<file path="config.mk">
export PLATFORM = ihp-sg13g2
export DESIGN_NAME = muldiv_sequencer
export DESIGN_NICKNAME = d
export VERILOG_FILES = /design/src/rtl/muldiv_pkg.sv /design/src/rtl/muldiv_req_fifo.sv /design/src/rtl/muldiv_sequencer.sv
export SDC_FILE = /design/constraint.sdc
export NUM_CORES = 1
export LEC_CHECK = 0
export ABC_AREA = 1
export BUFFER_PORTS_ARGS = -buffer_cell sg13g2_buf_2
export CAP_MARGIN = 20
export CORE_MARGIN = 20
export CORE_UTILIZATION = 40
export CTS_BUF_LIST = sg13g2_buf_2
export CTS_CLUSTER_SIZE = 7
export DETAILED_ROUTE_END_ITERATION = 12
export SLEW_MARGIN = 20
export SYNTH_ARGS = -nofsm -noshare
export SYNTH_HDL_FRONTEND = slang
export SYNTH_HIERARCHICAL = 1
export SYNTH_SLANG_ARGS = --single-unit
export TNS_END_PERCENT = 50
</file>
<file path="constraint.sdc">
create_clock -name clock -period 4.2 [get_ports clock]
set_input_delay 0.42 -clock clock [delete_from_list [all_inputs] [get_ports clock]]
set_output_delay 0.42 -clock clock [all_outputs]
set_load 0.05 [all_outputs]
</file>
<file path="src/rtl/muldiv_pkg.sv">
// Shared widths, opcode encodings and FSM state type for the muldiv request sequencer.
package muldiv_pkg;

  localparam int A_W = 32;
  localparam int B_W = 64;
  localparam int R_W = 64;

  localparam logic OP_MUL = 1'b1;
  localparam logic OP_DIV = 1'b0;

  typedef struct packed {
    logic [A_W-1:0] a;
    logic [B_W-1:0] b;
    logic           op;
  } req_t;

  localparam int REQ_W = $bits(req_t);

  typedef enum logic [2:0] {
    IDLE,
    CLR,
    LOAD,
    START,
    WAIT,
    RESP
  } state_e;

endpackage

</file>
<file path="src/rtl/muldiv_req_fifo.sv">
// Request queue: FIFO of packed requests, synchronous reset, full blocks push even on a same-cycle pop.
module muldiv_req_fifo
  import muldiv_pkg::*;
#(
  parameter int DEPTH = 4,
  parameter int WIDTH = REQ_W
) (
  input  logic             clock,
  input  logic             reset,
  input  logic             push_valid,
  output logic             push_ready,
  input  logic [WIDTH-1:0] push_data,
  output logic             pop_valid,
  input  logic             pop_en,
  output logic [WIDTH-1:0] pop_data
);

  localparam int PTR_W = $clog2(DEPTH);
  localparam int CNT_W = $clog2(DEPTH + 1);

  logic [WIDTH-1:0] mem_q [DEPTH];
  logic [PTR_W-1:0] wr_ptr_q, wr_ptr_d;
  logic [PTR_W-1:0] rd_ptr_q, rd_ptr_d;
  logic [CNT_W-1:0] count_q,  count_d;
  logic             do_push,  do_pop;

  assign push_ready = (count_q != CNT_W'(DEPTH));
  assign pop_valid  = (count_q != '0);
  assign do_push    = push_valid & push_ready;
  assign do_pop     = pop_en & pop_valid;
  assign pop_data   = mem_q[rd_ptr_q];

  always_comb begin
    // NOTE: every always_comb output gets a default first so no path can infer a latch.
    wr_ptr_d = wr_ptr_q;
    rd_ptr_d = rd_ptr_q;
    count_d  = count_q;
    if (do_push) wr_ptr_d = wr_ptr_q + PTR_W'(1);
    if (do_pop)  rd_ptr_d = rd_ptr_q + PTR_W'(1);
    case ({do_push, do_pop})
      2'b10:   count_d = count_q + CNT_W'(1);
      2'b01:   count_d = count_q - CNT_W'(1);
      default: count_d = count_q;
    endcase
  end

  // NOTE: sequential state uses non-blocking assignments so all flops update together at the edge.
  always_ff @(posedge clock) begin
    if (reset) begin
      wr_ptr_q <= '0;
      rd_ptr_q <= '0;
      count_q  <= '0;
    end else begin
      wr_ptr_q <= wr_ptr_d;
      rd_ptr_q <= rd_ptr_d;
      count_q  <= count_d;
    end
  end

  // NOTE: storage is not reset; the pointers and count alone define which entries are valid.
  always_ff @(posedge clock) begin
    if (do_push) mem_q[wr_ptr_q] <= push_data;
  end

endmodule

</file>
<file path="src/rtl/muldiv_sequencer.sv">
// Queues multiply/divide requests and sequences them one at a time through an external muldiv unit.
module muldiv_sequencer
  import muldiv_pkg::*;
#(
  parameter int DEPTH   = 4,
  parameter int TIMEOUT = 200
) (
  input  logic           clock,
  input  logic           reset,
  input  logic           req_valid,
  output logic           req_ready,
  input  logic [A_W-1:0] req_a,
  input  logic [B_W-1:0] req_b,
  input  logic           req_op,
  output logic [A_W-1:0] md_opera1,
  output logic [B_W-1:0] md_opera2,
  output logic           md_muordi,
  output logic           md_start,
  output logic           md_reset,
  input  logic [R_W-1:0] md_result,
  input  logic           md_valid,
  output logic           rsp_valid,
  input  logic           rsp_ready,
  output logic [R_W-1:0] rsp_result,
  output logic           rsp_op,
  output logic           rsp_err,
  output logic           busy
);

  localparam int WD_W = (TIMEOUT > 1) ? $clog2(TIMEOUT) : 1;

  state_e          state_q,      state_d;
  logic [A_W-1:0]  opera1_q,     opera1_d;
  logic [B_W-1:0]  opera2_q,     opera2_d;
  logic            muordi_q,     muordi_d;
  logic [WD_W-1:0] wd_cnt_q,     wd_cnt_d;
  logic [R_W-1:0]  rsp_result_q, rsp_result_d;
  logic            rsp_op_q,     rsp_op_d;
  logic            rsp_err_q,    rsp_err_d;

  req_t            push_req;
  req_t            head_req;
  logic [REQ_W-1:0] head_raw;
  logic            head_valid;
  logic            fifo_pop;

  assign push_req = '{a: req_a, b: req_b, op: req_op};
  assign head_req = head_raw;

  muldiv_req_fifo #(
    .DEPTH (DEPTH),
    .WIDTH (REQ_W)
  ) u_req_fifo (
    .clock      (clock),
    .reset      (reset),
    .push_valid (req_valid),
    .push_ready (req_ready),
    .push_data  (push_req),
    .pop_valid  (head_valid),
    .pop_en     (fifo_pop),
    .pop_data   (head_raw)
  );

  always_comb begin
    state_d      = state_q;
    opera1_d     = opera1_q;
    opera2_d     = opera2_q;
    muordi_d     = muordi_q;
    wd_cnt_d     = wd_cnt_q;
    rsp_result_d = rsp_result_q;
    rsp_op_d     = rsp_op_q;
    rsp_err_d    = rsp_err_q;
    fifo_pop     = 1'b0;

    case (state_q)
      IDLE: begin
        if (head_valid) begin
          fifo_pop = 1'b1;
          opera1_d = head_req.a;
          opera2_d = head_req.b;
          muordi_d = head_req.op;
          state_d  = CLR;
        end
      end
      CLR:   state_d = LOAD;
      LOAD:  state_d = START;
      START: begin
        wd_cnt_d = '0;
        state_d  = WAIT;
      end
      WAIT: begin
        // A result arriving on the final watchdog cycle is still taken as a success.
        if (md_valid) begin
          rsp_result_d = md_result;
          rsp_op_d     = muordi_q;
          rsp_err_d    = 1'b0;
          state_d      = RESP;
        end else if (wd_cnt_q == WD_W'(TIMEOUT - 1)) begin
          rsp_result_d = '0;
          rsp_op_d     = muordi_q;
          rsp_err_d    = 1'b1;
          state_d      = RESP;
        end else begin
          wd_cnt_d = wd_cnt_q + WD_W'(1);
        end
      end
      RESP: begin
        if (rsp_ready) state_d = IDLE;
      end
      default: state_d = IDLE;
    endcase
  end

  always_ff @(posedge clock) begin
    if (reset) begin
      state_q      <= IDLE;
      opera1_q     <= '0;
      opera2_q     <= '0;
      muordi_q     <= 1'b0;
      wd_cnt_q     <= '0;
      rsp_result_q <= '0;
      rsp_op_q     <= 1'b0;
      rsp_err_q    <= 1'b0;
    end else begin
      state_q      <= state_d;
      opera1_q     <= opera1_d;
      opera2_q     <= opera2_d;
      muordi_q     <= muordi_d;
      wd_cnt_q     <= wd_cnt_d;
      rsp_result_q <= rsp_result_d;
      rsp_op_q     <= rsp_op_d;
      rsp_err_q    <= rsp_err_d;
    end
  end

  // The muldiv unit is held in reset whenever this block is, not only during CLR.
  assign md_reset   = reset | (state_q == CLR);
  assign md_start   = (state_q == START);
  assign md_opera1  = opera1_q;
  assign md_opera2  = opera2_q;
  assign md_muordi  = muordi_q;
  assign rsp_valid  = (state_q == RESP);
  assign rsp_result = rsp_result_q;
  assign rsp_op     = rsp_op_q;
  assign rsp_err    = rsp_err_q;
  assign busy       = (state_q != IDLE) | head_valid;

endmodule

</file>
==> results.md, run 1 <==
- Number of well taps: 0
- Total grt overflow: 0
- Status: complete, but fails checks
- Logic pwr share: 21.8%
- Core ar.: 117000 sq um
- Residual DRC: 0
- Area of the multi-input gates: 14500 sq um
- Via count: 21500
- IO Pins: 334
- Gpl congestion: 0.572
- Fmax: 418 MHz
- Reg2reg path depth: 13
- Critical path endpoint category: register
- Worst slew pin tran: 484 ps
- Clock slew at reported path FFs: 60 ps
- Mapped Area: 47100 sq um
- Detailed-route wire length per cell: 23.6 microns
- Antenna Cells: 0
- Period utilisation layout: 57.0%
- Post-synth top area share: 59.4%
- Sequential cell area: 28000 sq um
- Chip height: 383 microns
- Clock Sinks: 571
- Synth cell count leaders: 613 x nand2_1, 571 x dfrbpq_1, 489 x o21ai_1
- Max-fanout violation count: 1
- Share of cells above drive strength 1: 13.7%
- Worst EP arrival: 2980 ps
- Switching Fraction: 26.8%
- Die width: 383 microns
- TritonCTS buffer count: 188
- Initial DRT Pass Iterations: 5
- RSZ-0062 raised after global routing: false
- Top-count cell post-synth: nand2_1
- Top_reg_cell synth: dfrbpq_1
- PD cells: 273 nW/um^2
- Routed vias/inst: 5.20
- CTS root buffer: buf_2
- Overall power: 0.0158 W
- Final ANT Viol Nets: 0
- Worst Hold Class: in -> reg
- Final Skew: 63.7 ps
- HPWL after DPL: 72.5 mm
- Yosys warnings: 4
- Synth Instances: 2708
- WS Path Type: reg -> reg
- #FFs+latches synth: 571
- Final hold vios: 0
- Worst Setup EP: md_opera2[23]
- Startpoint types: register
- Failing checks: max-fanout violations
- Power Internal: 0.0116 W
- Sequential area share after synthesis: 59.4%
- Setup TNS: 0 ps
- Total GRT Usage: 8.47%
- Buffers on Ports: 333
- Relative slew margins: 80.7%
- Max Root-Sink Buffers: 4
- Setup bufs post-CTS: 0
- Die area: 147000 sq um
- H-tree depth: 5
- # fillers: 6835
- Worst-path maximum fanout: 8
- Post_cts resized: 0
- Final min period: 2390 ps
- Critical Path RT: 4780 ps
- Top cell type by total area after synthesis: dfrbpq_1
- Initial antenna violation count: 1
- Largest cells by area after synthesis: dfrbpq_1 59%, nand2_1 9.4%, o21ai_1 9.4%, a21oi_1 6.0%, a22oi_1 3.7%
- Psw: 0.00423 W
- Post-Syn Area per Cell: 17.4 sq um
- Max Cap Viol: 0
- Worst-Skew Late Latency: 730 ps
- Largest net degree at the start of global routing: 17
- Final Max Slew Viols: 0
- TritonCTS clock tree: built
- Vias in the first global route: 22200
- Worst IR drop on VDD: 17600 uV
- Final nets: 4216
- Static Leak: 3930 nW
- Drt total wl: 97.3 mm
- Area Growth Syn to Fin: 23.0%
- Worst R2R End: md_opera2[23]
- Setup-failing EPs final: 0
- Unique masters post-synth: 27
- Global-route wire length before repair: 150 mm
- R2r setup slk: 1810 ps
- Initial Util: 40.4%
- Clock Power Share: 15.3%
- Sequential fraction of design power: 62.9%
- # rows: 90
- 1st-iter DRT viols: 933
[per-layer routing]
| layer | vias up | track usage [%] | routed length, microns |
|---|---|---|---|
| Metal1 | 11700 | - | - |
| Metal3 | 262 | 13.9 | 43300 |
| Metal2 | 9538 | 20.5 | 52400 |
| Metal5 | - | 0 | 14 |
| Metal4 | 2 | 0.108 | 1580 |
[state kept, by name, indices dropped and copies added, names as in the netlist, named ones only]
register,cells
u_req_fifo/mem_q,388
md_opera2,64
rsp_result,64
md_opera1,32
wd_cnt_q,8
state_q,3
u_req_fifo/count_q,3
u_req_fifo/rd_ptr_q,2
u_req_fifo/wr_ptr_q,2
md_muordi,1
rsp_err,1
rsp_op,1
[cell type report]
type / instances / area share (%)
clock buffer: 199 / 3.12
inverter: 222 / 2.10
tie: 571 / 7.15
sequential: 571 / 48.3
multi-input combinational: 1701 / 25.1
timing repair buffer: 795 / 13.6
clock inverter: 67 / 0.683
[through the flow]
stage / std cells / utilization [%] / area, sq um / hold slack [ps] / setup slack, ps
2_1_floorplan: 3277 / - / 51200 / 262 / 2640
3_3_place_gp: 3695 / 45.5 / 53000 / 273 / 1970
3_5_place_dp: 3695 / 45.5 / 53000 / 278 / 1900
4_1_cts: 4126 / 49.7 / 57900 / 182 / 1830
5_1_grt: 4126 / 49.7 / 57900 / 117 / 1600
6_report: 4126 / 49.7 / 57900 / 287 / 1810
[power groups by stage]
stage	clock (W)	combinational [W]	sequential (W)
2_1_floorplan	0	0.00204	0.0103
6_report	0.00242	0.00344	0.00994
3_3_place_gp	0	0.00328	0.0100
4_1_cts	0.00245	0.00345	0.00994
5_1_grt	0.00272	0.00386	0.0100
3_5_place_dp	0	0.00334	0.0101
[how the worst min path moves through the flow]
stage / start / end / slack (ps) / cells past startpoint
2_1_floorplan: wd_cnt_q[5] / wd_cnt_q[5] / 260 / 2
3_3_place_gp: wd_cnt_q[5] / wd_cnt_q[5] / 270 / 2
3_5_place_dp: md_opera2[7] / md_opera2[7] / 280 / 2
4_1_cts: reset / state_q[1] / 180 / 3
5_1_grt: req_b[6] / u_req_fifo/mem_q[3][7] / 120 / 4
6_report: reset / state_q[1] / 290 / 3
[cell families (layout without fill, tap and decap cells)]
logic type	count (synthesis)	count (layout)	synth area share, %
flops	571	571	59.4
compound gates	961	961	19.1
xor+xnor	3	3	0.0925
buf+inv	434	1283	9.74
simple gates	737	737	11.6
other cells	2	571	0.0308
[layout by cell type, fill, tap and decap left out]
| cell type | netlist | routed |
|---|---|---|
| nand4_1 | 1 | 1 |
| dlygate4sd3_1 | 0 | 165 |
| nor4_1 | 1 | 1 |
| a21oi_2 | 2 | 2 |
| inv_2 | 3 | 14 |
| tiehi | 2 | 571 |
| nor2_2 | 3 | 3 |
| buf_1 | 86 | 296 |
| nand2_2 | 7 | 7 |
| a21oi_1 | 309 | 309 |
| buf_2 | 31 | 533 |
| nor2_1 | 84 | 84 |
| nor3_2 | 1 | 1 |
| and3_1 | 1 | 1 |
| dfrbpq_1 | 571 | 571 |
| nor2b_1 | 2 | 2 |
| nor2b_2 | 1 | 1 |
| nand3_1 | 13 | 13 |
| nor3_1 | 10 | 10 |
| a22oi_1 | 161 | 161 |
| inv_1 | 218 | 272 |
| nand2_1 | 613 | 613 |
| o21ai_1 | 489 | 489 |
| xnor2_1 | 3 | 3 |
| inv_4 | 1 | 3 |
[what timing repair did]
item | CTS | global route
setup endpoints to repair | 0 | 0
hold endpoints to repair | 459 | 0
hold buffers | 165 | 0
[worst max-delay path: stages, from the launching register on]
cell and delay [ps]:
dfrbpq_1 260, buf_1 220, buf_1 200, buf_1 170
buf_1 150, buf_1 180, buf_1 190, buf_1 170
buf_1 170, buf_1 190, a21oi_1 100, a22oi_1 110
o21ai_1 90, a21oi_1 70
Power figures use the tool's default switching activity.
==> run 2, diff against run 1 <==
- clock period: 4.2 -> 2.35 ns (I/O delays scaled with it)
==> run 2 against run 1 <==
  * The flow still finishes with violations (max-fanout violations)
  * Worst setup slack worse by 1500 ps
  * Clock-buffer cell count is 2 lower
  * Combinational power is 87% higher
  * Die area stayed put
  * Routed wire length is 6.5% higher
  * Sequential share of layout area is 1.2 points lower
  * Highest routed layer is now Metal4
  * Critical path type is now in -> out
  * Critical path depth is 6 lower
  * Hold slack worse by 150 ps
  * Sequential cell count stayed put
  * Total power is 81% higher
==> results.md, run 2 (same netlist as run 1, synthesis figures left out) <==
- Status: complete, but fails checks
- Failing checks: max-fanout violations
- Period utilisation layout: 87.1%
- Dpl ws: 686 ps (-1220 ps)
- WHS Path Cells: 4 (+1)
- Area Growth Syn to Fin: 26.1%
- Worst Hold End: rsp_result[17]
- DRT Metal2 WL: 56.9 mm (+8.6%)
- Worst-path maximum fanout: 8 (unchanged)
- Gpl congestion: 0.574 (+0.49%)
- Max FFs per register: 388 (unchanged)
- DR WL Metal3: 43.5 mm (+0.36%)
- Initial Util: 40.4% (unchanged)
- Fmax: 488 MHz
- Final min period: 2050 ps
- Final hold vios: 0 (unchanged)
- Worst R2R Start: state_q[2]
- Worst slew pin tran: 436 ps (-48.4 ps)
- Power Internal: 0.0208 W (+80%)
- Reg with most FFs: u_req_fifo/mem_q
- # rows: 90 (unchanged)
- TritonCTS buffer count: 187 (-0.53%)
- Setup-failing EPs final: 0 (unchanged)
- Final ANT Viol Nets: 0 (unchanged)
- Detailed-route wire length per cell: 24.5 microns (+4.0%)
- Reg2reg path depth: 9 (-4)
- Chip height: 383 microns (unchanged)
- WS Path Type: in -> out
- Worst EP arrival: 1810 ps (-1170 ps)
- Commonest non-fill, non-tap cells in the layout: 613 x nand2_1, 571 x dfrbpq_1, 571 x tiehi
- Max Root-Sink Buffers: 4 (unchanged)
- Final Skew: 75.8 ps (+12.1 ps)
- PD cells: 480 nW/um^2 (+76%)
- Static Leak: 3870 nW (-1.5%)
- Placed cell area: 53400 sq um (+0.75%)
- Switching Fraction: 26.9% (+0.12 points)
- Share of cells above drive strength 1: 13.8% (+0.17 points)
- Antenna Cells: 0 (unchanged)
- Critical Path RT: 2120 ps (-2660 ps)
- Worst R2R End: rsp_result[20]
- Worst-Skew Late Latency: 730 ps (about the same)
- Total GRT Usage: 8.67% (+0.20 points)
- HPWL after DPL: 74.0 mm (+2.1%)
- Global-route wire length before repair: 153 mm (+2.1%)
- Critical path endpoint category: primary output
- Initial antenna violation count: 1 (unchanged)
- Setup TNS: 0 ps (unchanged)
- Startpoint types: input pin
- DR WL Metal4: 3.31 mm (+110%)
- Clock slew at reported path FFs: 70 ps (about the same)
- Residual DRC: 0 (unchanged)
- Final Worst Setup Slack: 303 ps (-1500 ps)
- Die width: 383 microns (unchanged)
- RSZ-0062 raised after global routing: false
- Routed vias/inst: 5.30 (+1.9%)
- Core ar.: 117000 sq um (unchanged)
- Largest net degree at the start of global routing: 17 (unchanged)
- Commonest non-fill, non-tap cell in the layout: nand2_1
- Max-fanout violation count: 1 (unchanged)
- Vias in the first global route: 22600 (+1.6%)
- # fillers: 6730 (-1.5%)
- 1st-iter DRT viols: 1075 (+15%)
- Logic pwr share: 22.6% (+0.8 points)
- Worst IR drop on VDD: 8790 uV (-50%)
- Final Max Slew Viols: 0 (unchanged)
- Post-Layout Inst Area: 59400 sq um (+2.5%)
- R2r setup slk: 390 ps (-1420 ps)
- Drt total wl: 104 mm (+6.5%)
- H-tree depth: 5 (unchanged)
- Via count: 22400 (+4.4%)
- Worst Hold Class: in -> reg
- Number of well taps: 0 (unchanged)
- Sequential fraction of design power: 62.3% (-0.6 points)
- Die area: 147000 sq um (unchanged)
- Initial DRT Pass Iterations: 5 (unchanged)
- Final nets: 4312 (+2.3%)
- Max Cap Viol: 0 (unchanged)
- Relative slew margins: 82.6% (+1.9 points)
- Clock Power Share: 15.1% (-0.2 points)
- CTS root buffer: buf_2
- Total grt overflow: 0 (unchanged)
- TritonCTS clock tree: built
- Hold Path Origin: md_result[17]
- Clock Sinks: 571 (unchanged)
- Psw: 0.00769 W (+81%)
- IO Pins: 334 (unchanged)
- Buffers on Ports: 333 (unchanged)
-- run 2: cell types whose count changed in the layout (fill, tap and decap cells not counted), sizes merged --
cell         delta
inv             +6
dlygate4sd3    +64
buf            +31
-- run 2: area by class of cell --
type | count | area (sq um) | share of cell area (%)
Clock buffer | 197 | 1790 | 3.01
Tie cell | 571 | 4140 | 6.98
Sequential cell | 571 | 28000 | 47.1
Clock inverter | 73 | 412 | 0.694
Inverter | 222 | 1220 | 2.05
Multi-Input combinational cell | 1701 | 14500 | 24.5
Timing Repair Buffer | 892 | 9320 | 15.7
-- run 2: stage by stage --
| step | hold WS (ps) | total power [W] | std cells | util, % |
|---|---|---|---|---|
| 5_1_grt | -21.5 | 0.0300 | 4227 | 50.9 |
| 2_1_floorplan | 262 | 0.0221 | 3277 | - |
| 4_1_cts | 7.38 | 0.0285 | 4170 | 50.1 |
| 6_report | 141 | 0.0285 | 4227 | 50.9 |
| 3_3_place_gp | 274 | 0.0240 | 3728 | 45.8 |
| 3_5_place_dp | 277 | 0.0241 | 3728 | 45.8 |
-- run 2: power by group through the flow --
| stage | combinational, W | clock [W] | sequential (W) |
|---|---|---|---|
| 3_3_place_gp | 0.00603 | 0 | 0.0179 |
| 3_5_place_dp | 0.00614 | 0 | 0.0180 |
| 2_1_floorplan | 0.00364 | 0 | 0.0185 |
| 4_1_cts | 0.00638 | 0.00433 | 0.0178 |
| 6_report | 0.00644 | 0.00432 | 0.0178 |
| 5_1_grt | 0.00720 | 0.00484 | 0.0179 |
-- run 2: worst max path at each step --
stage,slack (ps),end,start,depth (start not counted)
after floorplan,1010,state_q[2],state_q[0],7
after global placement,700,md_opera2[7],u_req_fifo/count_q[2],7
after detailed placement,690,md_opera2[7],u_req_fifo/count_q[2],7
after CTS,180,busy,u_req_fifo/count_q[1],5
after global routing,70,busy,u_req_fifo/count_q[1],5
final,300,md_reset,reset,7
-- run 2: critical path: stages --
cell and delay [ps]:
dlygate4sd3_1 380, dlygate4sd3_1 400, buf_2 130, inv_1 180, buf_2 220, nand2_1 100
buf_2 160
-- run 2: layer usage --
layer   vias to the layer above  part of all wire (%)  global-route usage, %
Metal1                    11900                     -                      -
Metal2                    10100                    55                   21.6
Metal5                        -                     0                      0
Metal3                      436                    42                   13.7
Metal4                        0                   3.2                  0.228
-- run 2: repair_timing --
action | 4_1_cts | 5_1_grt
hold buffers | 172 | 57
setup endpoints to repair | 0 | 1
setup buffers | 0 | 0
resized for setup | 0 | 1
endpoints found under the hold margin | 469 | 72
